## src/rtl/alu_cmd_sequencer_if.sv

```systemverilog
`default_nettype none
// +----------------------------------------------------------------------------+
// | Module      : alu_cmd_sequencer_if                                          |
// | Description : Bundle of the command, ALU and result handshake signals of    |
// |               alu_cmd_sequencer.                                            |
// |   cmd_*      command push side (valid/ready, opcode, a, b)                  |
// |   alu_*      registered ALU inputs out, combinational ALU result back in    |
// |   res_*      captured result with valid/ready                               |
// |   count/busy FIFO occupancy and activity status                             |
// |   slave  : view of the sequencer itself                                     |
// |   master : view of the surrounding logic (producer, ALU, consumer)          |
// | Revision    : 1.0 - initial release                                         |
// +----------------------------------------------------------------------------+
interface alu_cmd_sequencer_if #(
  parameter int CW = 3
);
  logic          cmd_valid;
  logic          cmd_ready;
  logic [3:0]    cmd_opcode;
  logic [7:0]    cmd_a;
  logic [7:0]    cmd_b;
  logic [3:0]    alu_opcode;
  logic [7:0]    alu_a;
  logic [7:0]    alu_b;
  logic [7:0]    alu_x;
  logic [7:0]    alu_y;
  logic          res_valid;
  logic          res_ready;
  logic [7:0]    res_x;
  logic [7:0]    res_y;
  logic [3:0]    res_opcode;
  logic          res_zero;
  logic [CW-1:0] count;
  logic          busy;

  modport slave (
    input  cmd_valid, cmd_opcode, cmd_a, cmd_b, alu_x, alu_y, res_ready,
    output cmd_ready, alu_opcode, alu_a, alu_b, res_valid, res_x, res_y,
           res_opcode, res_zero, count, busy
  );

  modport master (
    output cmd_valid, cmd_opcode, cmd_a, cmd_b, alu_x, alu_y, res_ready,
    input  cmd_ready, alu_opcode, alu_a, alu_b, res_valid, res_x, res_y,
           res_opcode, res_zero, count, busy
  );
endinterface
`default_nettype wire

```

## src/rtl/alu_cmd_sequencer.sv

```systemverilog
`default_nettype none
// +----------------------------------------------------------------------------+
// | Module      : alu_cmd_sequencer                                             |
// | Description : Issue stage for an 8-bit combinational ALU. Commands are      |
// |               queued in a DEPTH-entry FIFO, issued one at a time onto       |
// |               registered ALU inputs, and the ALU result is captured and     |
// |               offered downstream on a valid/ready handshake.                |
// | Ports       : clk   - rising-edge clock                                     |
// |               rst_n - asynchronous active-low reset                         |
// |               bus   - slave view of alu_cmd_sequencer_if (cmd/alu/res,      |
// |                       count, busy)                                          |
// | Revision    : 1.0 - initial release                                         |
// +----------------------------------------------------------------------------+
module alu_cmd_sequencer #(
  parameter int DEPTH = 4,
  parameter int CW    = 3
) (
  input  logic                clk,
  input  logic                rst_n,
  alu_cmd_sequencer_if.slave  bus
);

  localparam int AW = $clog2(DEPTH);

  typedef enum logic [1:0] {
    IDLE = 2'd0,
    EXEC = 2'd1,
    DONE = 2'd2
  } state_t;

  state_t        state;
  logic [CW-1:0] count;
  logic [AW-1:0] wr_ptr;
  logic [AW-1:0] rd_ptr;
  logic [19:0]   mem [DEPTH];
  logic [19:0]   head;

  logic [3:0]    alu_opcode;
  logic [7:0]    alu_a;
  logic [7:0]    alu_b;
  logic          res_valid;
  logic [7:0]    res_x;
  logic [7:0]    res_y;
  logic [3:0]    res_opcode;
  logic          res_zero;

  logic          cmd_ready;
  logic          push;
  logic          pop;

  // Ready depends only on the registered occupancy, so a full FIFO refuses a
  // command even when a pop frees a slot on the same edge.
  assign cmd_ready = (count < CW'(DEPTH));
  assign push      = bus.cmd_valid && cmd_ready;

  // Pops look at the registered count only: a command written on this edge is
  // not visible until the next one (no bypass path).
  assign pop = (count != '0) &&
               ((state == IDLE) || ((state == DONE) && bus.res_ready));

  assign head = mem[rd_ptr];

  // Storage array needs no reset; pointers and count define what is valid.
  always_ff @(posedge clk) begin
    if (push) begin
      mem[wr_ptr] <= {bus.cmd_opcode, bus.cmd_a, bus.cmd_b};
    end
  end

  always_ff @(posedge clk or negedge rst_n) begin
    if (!rst_n) begin
      state      <= IDLE;
      count      <= '0;
      wr_ptr     <= '0;
      rd_ptr     <= '0;
      alu_opcode <= '0;
      alu_a      <= '0;
      alu_b      <= '0;
      res_valid  <= 1'b0;
      res_x      <= '0;
      res_y      <= '0;
      res_opcode <= '0;
      res_zero   <= 1'b0;
    end else begin
      if (push) begin
        wr_ptr <= wr_ptr + AW'(1);
      end
      if (pop) begin
        rd_ptr     <= rd_ptr + AW'(1);
        alu_opcode <= head[19:16];
        alu_a      <= head[15:8];
        alu_b      <= head[7:0];
      end
      count <= count + CW'(push) - CW'(pop);

      case (state)
        IDLE: begin
          if (pop) begin
            state <= EXEC;
          end
        end
        EXEC: begin
          // ALU inputs have been stable for a full cycle; sample its result.
          res_x      <= bus.alu_x;
          res_y      <= bus.alu_y;
          res_opcode <= alu_opcode;
          res_zero   <= ({bus.alu_y, bus.alu_x} == 16'h0000);
          res_valid  <= 1'b1;
          state      <= DONE;
        end
        DONE: begin
          if (bus.res_ready) begin
            res_valid <= 1'b0;
            state     <= pop ? EXEC : IDLE;
          end
        end
        default: begin
          state <= IDLE;
        end
      endcase
    end
  end

  assign bus.cmd_ready  = cmd_ready;
  assign bus.alu_opcode = alu_opcode;
  assign bus.alu_a      = alu_a;
  assign bus.alu_b      = alu_b;
  assign bus.res_valid  = res_valid;
  assign bus.res_x      = res_x;
  assign bus.res_y      = res_y;
  assign bus.res_opcode = res_opcode;
  assign bus.res_zero   = res_zero;
  assign bus.count      = count;
  assign bus.busy       = (state != IDLE) || (count != '0);

endmodule
`default_nettype wire

```

## src/flat_wrapper.sv

```systemverilog
// flat-port wrapper written by rule: the top's interface ports become plain ports
module alu_cmd_sequencer_flat 
#(
  parameter int DEPTH = 4,
  parameter int CW    = 3
)
  (clk, rst_n, bus_cmd_valid, bus_cmd_opcode, bus_cmd_a, bus_cmd_b, bus_alu_x, bus_alu_y, bus_res_ready, bus_cmd_ready, bus_alu_opcode, bus_alu_a, bus_alu_b, bus_res_valid, bus_res_x, bus_res_y, bus_res_opcode, bus_res_zero, bus_count, bus_busy);
  alu_cmd_sequencer_if #(.CW(CW)) bus_i ();
  input  logic clk;
  input  logic rst_n;
  input wire logic [$bits(bus_i.cmd_valid)-1:0] bus_cmd_valid;
  input wire logic [$bits(bus_i.cmd_opcode)-1:0] bus_cmd_opcode;
  input wire logic [$bits(bus_i.cmd_a)-1:0] bus_cmd_a;
  input wire logic [$bits(bus_i.cmd_b)-1:0] bus_cmd_b;
  input wire logic [$bits(bus_i.alu_x)-1:0] bus_alu_x;
  input wire logic [$bits(bus_i.alu_y)-1:0] bus_alu_y;
  input wire logic [$bits(bus_i.res_ready)-1:0] bus_res_ready;
  output wire logic [$bits(bus_i.cmd_ready)-1:0] bus_cmd_ready;
  output wire logic [$bits(bus_i.alu_opcode)-1:0] bus_alu_opcode;
  output wire logic [$bits(bus_i.alu_a)-1:0] bus_alu_a;
  output wire logic [$bits(bus_i.alu_b)-1:0] bus_alu_b;
  output wire logic [$bits(bus_i.res_valid)-1:0] bus_res_valid;
  output wire logic [$bits(bus_i.res_x)-1:0] bus_res_x;
  output wire logic [$bits(bus_i.res_y)-1:0] bus_res_y;
  output wire logic [$bits(bus_i.res_opcode)-1:0] bus_res_opcode;
  output wire logic [$bits(bus_i.res_zero)-1:0] bus_res_zero;
  output wire logic [$bits(bus_i.count)-1:0] bus_count;
  output wire logic [$bits(bus_i.busy)-1:0] bus_busy;
  assign bus_i.cmd_valid = bus_cmd_valid;
  assign bus_i.cmd_opcode = bus_cmd_opcode;
  assign bus_i.cmd_a = bus_cmd_a;
  assign bus_i.cmd_b = bus_cmd_b;
  assign bus_i.alu_x = bus_alu_x;
  assign bus_i.alu_y = bus_alu_y;
  assign bus_i.res_ready = bus_res_ready;
  assign bus_cmd_ready = bus_i.cmd_ready;
  assign bus_alu_opcode = bus_i.alu_opcode;
  assign bus_alu_a = bus_i.alu_a;
  assign bus_alu_b = bus_i.alu_b;
  assign bus_res_valid = bus_i.res_valid;
  assign bus_res_x = bus_i.res_x;
  assign bus_res_y = bus_i.res_y;
  assign bus_res_opcode = bus_i.res_opcode;
  assign bus_res_zero = bus_i.res_zero;
  assign bus_count = bus_i.count;
  assign bus_busy = bus_i.busy;
  alu_cmd_sequencer #(.DEPTH(DEPTH), .CW(CW)) u_core (.clk(clk), .rst_n(rst_n), .bus(bus_i));
endmodule
```

## config.mk

```make
export PLATFORM = asap7
export DESIGN_NAME = alu_cmd_sequencer_flat
export DESIGN_NICKNAME = d
export VERILOG_FILES = /design/src/rtl/alu_cmd_sequencer_if.sv /design/src/rtl/alu_cmd_sequencer.sv /design/src/flat_wrapper.sv
export SDC_FILE = /design/constraint.sdc
export NUM_CORES = 1
export LEC_CHECK = 0
export ABC_AREA = 1
export ABC_CLOCK_PERIOD_IN_PS = 245
export BUFFER_PORTS_ARGS = -buffer_cell BUFx2_ASAP7_75t_R
export CAP_MARGIN = 0
export CORE_UTILIZATION = 53
export CORNER = TC
export DETAILED_ROUTE_END_ITERATION = 10
export HOLD_SLACK_MARGIN = 10.0
export PLACE_DENSITY = 0.78
export RECOVER_POWER = 50
export SLEW_MARGIN = 20
export SYNTH_ARGS = -nofsm -noshare
export SYNTH_HDL_FRONTEND = slang
export SYNTH_SLANG_ARGS = --single-unit
```

## constraint.sdc

```tcl
# times in ps, capacitances in fF
create_clock -name clk -period 245 [get_ports clk]
set_clock_uncertainty 15 [all_clocks]
set_input_delay 12.25 -clock clk [delete_from_list [all_inputs] [get_ports clk]]
set_output_delay 12.25 -clock clk [all_outputs]
set_load 0.5 [all_outputs]
```

==> impl_metrics.tcl, run 1 <==
set metrics [dict create \
    critical_path_arrival_ps 250 \
    worst_setup_sp_type "flop" \
    routed-via-count 7251 \
    timing.max_cap.violations 0 \
    placed_cell_area_um2 107 \
    tightestPinTransition_ps 101 \
    cts.sinks 131 \
    grt-ovfl-total 0 \
    data_required_time_at_the_worst_endpoint_ps 218 \
    fillers 767 \
    postSynth.asyncResetShare_pct 38.9 \
    core_footprint_um2 176 \
    wl_m4_um 196 \
    unrepaired_setup_endpoints_after_global_routing "true" \
    drt_iter0_markers 131 \
    total_clock_buffers_created_by_cts 17 \
    die_w_um 15.3 \
    drt-m2-wl_um 722 \
    ioPinCount 87 \
    fin_nets 1165 \
    syn_area_um2 94.4 \
    top_reg_cell_synth "DFFHQNx1" \
    clock_latency_on_the_worst_skew_pair_ps 84 \
    post-route-period-util_pct 113 \
    syn_inst_count 736 \
    cts_max_level 4 \
    post_synth_main_area_contributors "DFFHQNx1, DFFASRHQNx1, OAI21x1" \
    stdcell_area_um2 131 \
    ir_worst_vdd_v 0.00914 \
    achievable-frequency_mhz 3610 \
    syn_area_per_cell_um2 0.128 \
    detailed_routing_iterations_pass_1 4 \
    clock_tree_from_tritoncts "done" \
    violated_checks "setup timing" \
    timing.hold.ws_ps 24.0 \
    power_leakage_uw 0.106 \
    synth-seq-area-share_pct 45.2 \
    dr.max_layer_used "M5" \
    crit_path_max_fanout 2 \
    post_detail_place_hpwl_mm 1.12 \
    clk_pin_slew_ps 15 \
    drcViolationCount 0 \
    ys_seq_elements 131 \
    synth-warning-count 1 \
    run_status "finished with violations" \
    area_share_of_the_largest_cell_type_after_synthesis_pct 24.7 \
    crit_type "flop to primary output" \
    share_of_post_route_cells_with_drive_strength_above_1_pct 36.6 \
    fin_total_pwr_uw 3960 \
    wl_per_cell_um 1.67 \
    period_needed_ps 277 \
    maximum_number_of_pins_on_one_net_before_global_route_repair 41 \
    hold_crit_path_type "primary input to flop" \
    max-clock-path-buffers 2 \
    netlist_top_cells_count "INVx1, NAND2x1, OAI21x1" \
    hold_violations 0 \
    slew-limit-headroom_pct 68.6 \
    port_buffers 86 \
    flow.area_growth_from_synthesis_pct 39.2 \
    ant_nets 0 \
    slew_viol_final 0 \
    yosysUniqueCellTypes 27 \
    setup_tns_ps -558 \
    die-area_um2 236 \
    detail_route.vias_per_cell 5.87 \
    synthMostInstantiatedCell "INVx1" \
    initial_core_util_pct 53.7 \
    setup_viol 31 \
    dieHeight_um 15.3 \
    antennaDiodeCount 0 \
    grt_first_pass_wirelength_mm 3.15 \
    globalRouteTotalUtil_pct 10.5 \
    final_critical_path_setup_slack_ps -32.0 \
    cellPowerDensity_mw_per_mm2 30100 \
    crit_path_end_kind "primary output" \
    routed_wl_mm 2.06 \
    cts_root_buffer "BUFx4" \
    row_count 49 \
    placer_congestion_estimate 0.532 \
    via_count_of_the_first_global_routing_pass 6878 \
    post-synth-top-area-cell "DFFHQNx1" \
    route.m3.wl_mm 1.08 \
]
## final cells by class
type,count,area (um^2),area share (%)
Clock buffer,26,5.19,3.95
Clock inverter,6,0.437,0.333
Inverter,161,7.17,5.46
Multi-Input combinational cell,406,41.4,31.5
Sequential cell,131,42.7,32.4
Tap cell,98,2.86,2.17
Tie cell,51,2.23,1.70
Timing Repair Buffer,356,29.5,22.4
## power breakdown
group          internal [uW]  switching, uW  total (uW)
clock network            445            255         701
registers               1120            136        1260
logic                    885           1120        2000
## worst paths after layout
kind	from	end	depth (start not counted)	slack, ps
max in group asynchronous	rst_n	u_core.bus.alu_opcode[3]	7	147
worst min register to register	u_core.bus.alu_b[3]	u_core.bus.alu_b[3]	1	41
worst min-delay path	bus_alu_y[1]	u_core.bus.res_y[1]	7	24
worst max-delay path	u_core.bus.count[1]	bus_busy	5	-32
worst max register to register	u_core.bus.count[1]	u_core.bus.alu_a[4]	9	-29
min in group asynchronous	rst_n	u_core.bus.res_x[6]	7	24
## stage by stage
step	setup WS [ps]	cells	utilization, %
after CTS	-31.1	1209	72.6
after detailed placement	-2.37	976	60.9
after global placement	2.65	976	60.9
after floorplan	-5.81	786	-
after global routing	-39.5	1235	74.8
final	-32.0	1235	74.8
## critical path, stage by stage (launching register included)
cell and delay (ps):
DFFASRHQNx1 62, AND2x2 26, BUFx6f 18, INVx3 6
OR4x1 34, BUFx3 19
## layout by cell type, fill, tap and decap left out, drive strengths merged
cell type / n
BUF: 382
INV: 167
NAND2: 156
OAI21: 122
DFFHQN: 80
DFFASRHQN: 51
TIEHI: 51
AOI21: 42
NOR2: 38
AO21: 26
AND2: 5
XOR2: 4
OA21: 3
AND3: 3
OR3: 2
NOR3: 1
AOI211: 1
OR4: 1
AOI22: 1
FA: 1
## what timing repair did
item                                    in CTS  in global routing
setup buffers                                4                 21
endpoints found under the hold margin      174                  0
pin swaps                                    1                  4
gates cloned                                 0                  6
hold buffers                               197                  0
resized for setup                            7                 37
endpoints found under the setup margin       2                 68
## state kept, by name, indices dropped and copies added, names as in the netlist
signal	count
u_core.wr_ptr	2
u_core.mem	80
u_core.bus.res_valid	1
u_core.bus.count	3
u_core.bus.alu_a	8
u_core.state	2
u_core.bus.alu_b	8
u_core.bus.res_x	8
u_core.bus.alu_opcode	4
u_core.bus.res_zero	1
u_core.rd_ptr	2
u_core.bus.res_opcode	4
u_core.bus.res_y	8
## cell families after synthesis
family          after synthesis  share of synthesized area, %
simple gates                206                          19.4
fa+ha+maj                     1                         0.216
buf+inv                     198                          11.2
xor+xnor                      4                         0.679
compound gates              195                          23.3
other cells                   1                        0.0463
flops                       131                          45.2
## routing by layer
metal  track usage, %  up-vias
M1                  -     2948
M2               22.2     3834
M3               22.9      406
M4               2.73       63
M5               3.14        0
M6                  0        0
M7                  0        -
Power figures use the tool's default switching activity.
==> inputs of run 2 (changes only) <==
--- a/config.mk
+++ b/config.mk
@@ -9,11 +9,13 @@
 export ABC_CLOCK_PERIOD_IN_PS = 245
 export BUFFER_PORTS_ARGS = -buffer_cell BUFx2_ASAP7_75t_R
 export CAP_MARGIN = 0
-export CORE_UTILIZATION = 53
+export CELL_PAD_IN_SITES_DETAIL_PLACEMENT = 1
+export CELL_PAD_IN_SITES_GLOBAL_PLACEMENT = 2
+export CORE_UTILIZATION = 35
 export CORNER = TC
 export DETAILED_ROUTE_END_ITERATION = 10
 export HOLD_SLACK_MARGIN = 10.0
-export PLACE_DENSITY = 0.78
+export PLACE_DENSITY_LB_ADDON = 0.1
 export RECOVER_POWER = 50
 export SLEW_MARGIN = 20
 export SYNTH_ARGS = -nofsm -noshare
==> run 2 against run 1 <==
Net effect: the run still ends with setup timing unresolved; final cell count is 4.1% higher; largest cell class is now multi-input gates; core utilization is 21 points lower; via count is 2.7% higher; combinational power is 11% higher; routed wire length is 19% higher; highest routed layer unchanged; non-clock buffer count is 29 higher; largest power group unchanged; clock-buffer cell count is 2 higher; first-iteration DRC count is 45% lower; fmax is 5.3% higher; sequential power hardly changed.
==> impl_metrics.tcl, run 2 (synthesized netlist as in run 1, its figures left out) <==
set metrics [dict create \
    drcViolationCount 0 \
    ioPinCount 87 \
    run_status "finished with violations" \
    unrepaired_setup_endpoints_after_global_routing "true" \
    antennaDiodeCount 0 \
    detailed_routing_iterations_pass_1 3 \
    crit_path_max_fanout 8 \
    placer_congestion_estimate 0.526 \
    fin_nets 1194 \
    wl_per_cell_um 1.91 \
    cts.sinks 131 \
    row_count 60 \
    die_w_um 18.4 \
    slew_viol_final 0 \
    routed_wl_mm 2.46 \
    post_detail_place_hpwl_mm 1.36 \
    routed-via-count 7445 \
    via_count_of_the_first_global_routing_pass 7439 \
    hold_violations 0 \
    ir_worst_vdd_v 0.00963 \
    worst_setup_sp_type "flop" \
    globalRouteTotalUtil_pct 8.37 \
    dieHeight_um 18.4 \
    die-area_um2 340 \
    clock_tree_from_tritoncts "done" \
    post-route-period-util_pct 107 \
    achievable-frequency_mhz 3800 \
    fillers 1901 \
    most_frequent_cells_in_the_layout "BUFx2, INVx1, OAI21x1" \
    period_needed_ps 263 \
    grt-ovfl-total 0 \
    cellPowerDensity_mw_per_mm2 29700 \
    register_with_the_most_flip_flops "u_core.mem" \
    drt_iter0_markers 72 \
    setup_viol 94 \
    hold_crit_path_type "primary input to async pin" \
    clock_latency_on_the_worst_skew_pair_ps 83 \
    grt_first_pass_wirelength_mm 3.68 \
    crit_path_end_kind "flop" \
    final_util_pct 53.4 \
    ant_nets 0 \
    total_clock_buffers_created_by_cts 17 \
    critical_path_arrival_ps 325 \
    slew-limit-headroom_pct 40.0 \
    core_footprint_um2 265 \
    tightestPinTransition_ps 192 \
    data_required_time_at_the_worst_endpoint_ps 307 \
    power_leakage_uw 0.126 \
    detail_route.vias_per_cell 5.79 \
    setup_tns_ps -964 \
    cts_root_buffer "BUFx4" \
    violated_checks "setup timing" \
    share_of_post_route_cells_with_drive_strength_above_1_pct 43.5 \
    max-clock-path-buffers 2 \
    timing.max_cap.violations 0 \
    initial_core_util_pct 35.6 \
    cts_max_level 4 \
    timing.reg2reg.worst_path_depth 7 \
    mostFrequentLayoutCell "BUFx2" \
    port_buffers 86 \
    final_critical_path_setup_slack_ps -18.0 \
    largest_register_ff_count 80 \
    maximum_number_of_pins_on_one_net_before_global_route_repair 39 \
    crit_type "flop to flop" \
    clk_pin_slew_ps 15 \
    flow.area_growth_from_synthesis_pct 49.7 \
]
[run 2: cell count changes in the layout (fill, tap and decap cells not counted), sizes merged]
cell | previous run | this run
INV | 167 | 165
BUF | 382 | 413
[run 2: worst paths after layout]
path                                     startpoint             endpoint  slack, ps
worst min-delay path                          rst_n  u_core.bus.alu_a[7]         19
min in group clk                      bus_cmd_valid     u_core.mem[1][2]         21
worst max register to register  u_core.bus.count[2]    u_core.mem[0][10]        -18
worst max-delay path            u_core.bus.count[2]    u_core.mem[0][10]        -18
worst min register to register  u_core.bus.alu_a[0]  u_core.bus.alu_a[0]         41
max in group asynchronous                     rst_n     u_core.wr_ptr[1]        114
[run 2: layout make-up]
type	instances	area, um^2	share of cell area (%)
Multi-Input combinational cell	406	45.2	31.9
Timing Repair Buffer	385	34.9	24.7
Tap cell	120	3.50	2.47
Sequential cell	131	42.7	30.2
Tie cell	51	2.23	1.58
Clock inverter	4	0.321	0.227
Clock buffer	28	5.45	3.86
Inverter	161	7.16	5.06
[run 2: where the power goes]
part	internal (uW)	switching [uW]
combinational	996	1220
clock	464	261
sequential	1120	139
total	2580	1620
[run 2: metrics by stage]
step           std cells  setup WS, ps  hold WS [ps]  total power [uW]  area, um^2
3_3_place_gp         999         -3.03          10.1              3000         108
5_1_grt             1286         -25.6          18.3              4360         141
3_5_place_dp         999         -4.80          11.6              3030         108
6_report            1286         -18.0          18.5              4200         141
2_1_floorplan        786         -5.81         -23.9              2660        96.6
4_1_cts             1246         -18.8          10.4              3970         132
[run 2: metal layers]
metal  GRT usage (%)  up-vias  wire length [um]
M7                 0        -                 0
M6                 0        0                 0
M5              1.81        0                49
M4              1.83       51                96
M3              18.7      207              1320
M2              18.2     4181               999
M1                 -     3006                 -
[run 2: timing repair]
item	CTS	global route
endpoints found under the setup margin	59	107
gates resized for setup	58	103
pin swaps	2	6
setup buffers	13	30
hold endpoints to repair	176	5
gates cloned	7	10
hold buffers	196	2
[run 2: worst max-delay path: stages (launching register included)]
cell and delay (ps):
DFFASRHQNx1 62, BUFx3 26, NAND2x2 12, BUFx6f 20, OR3x2 53, BUFx12f 31, NAND2x1 18, OAI21x1 12
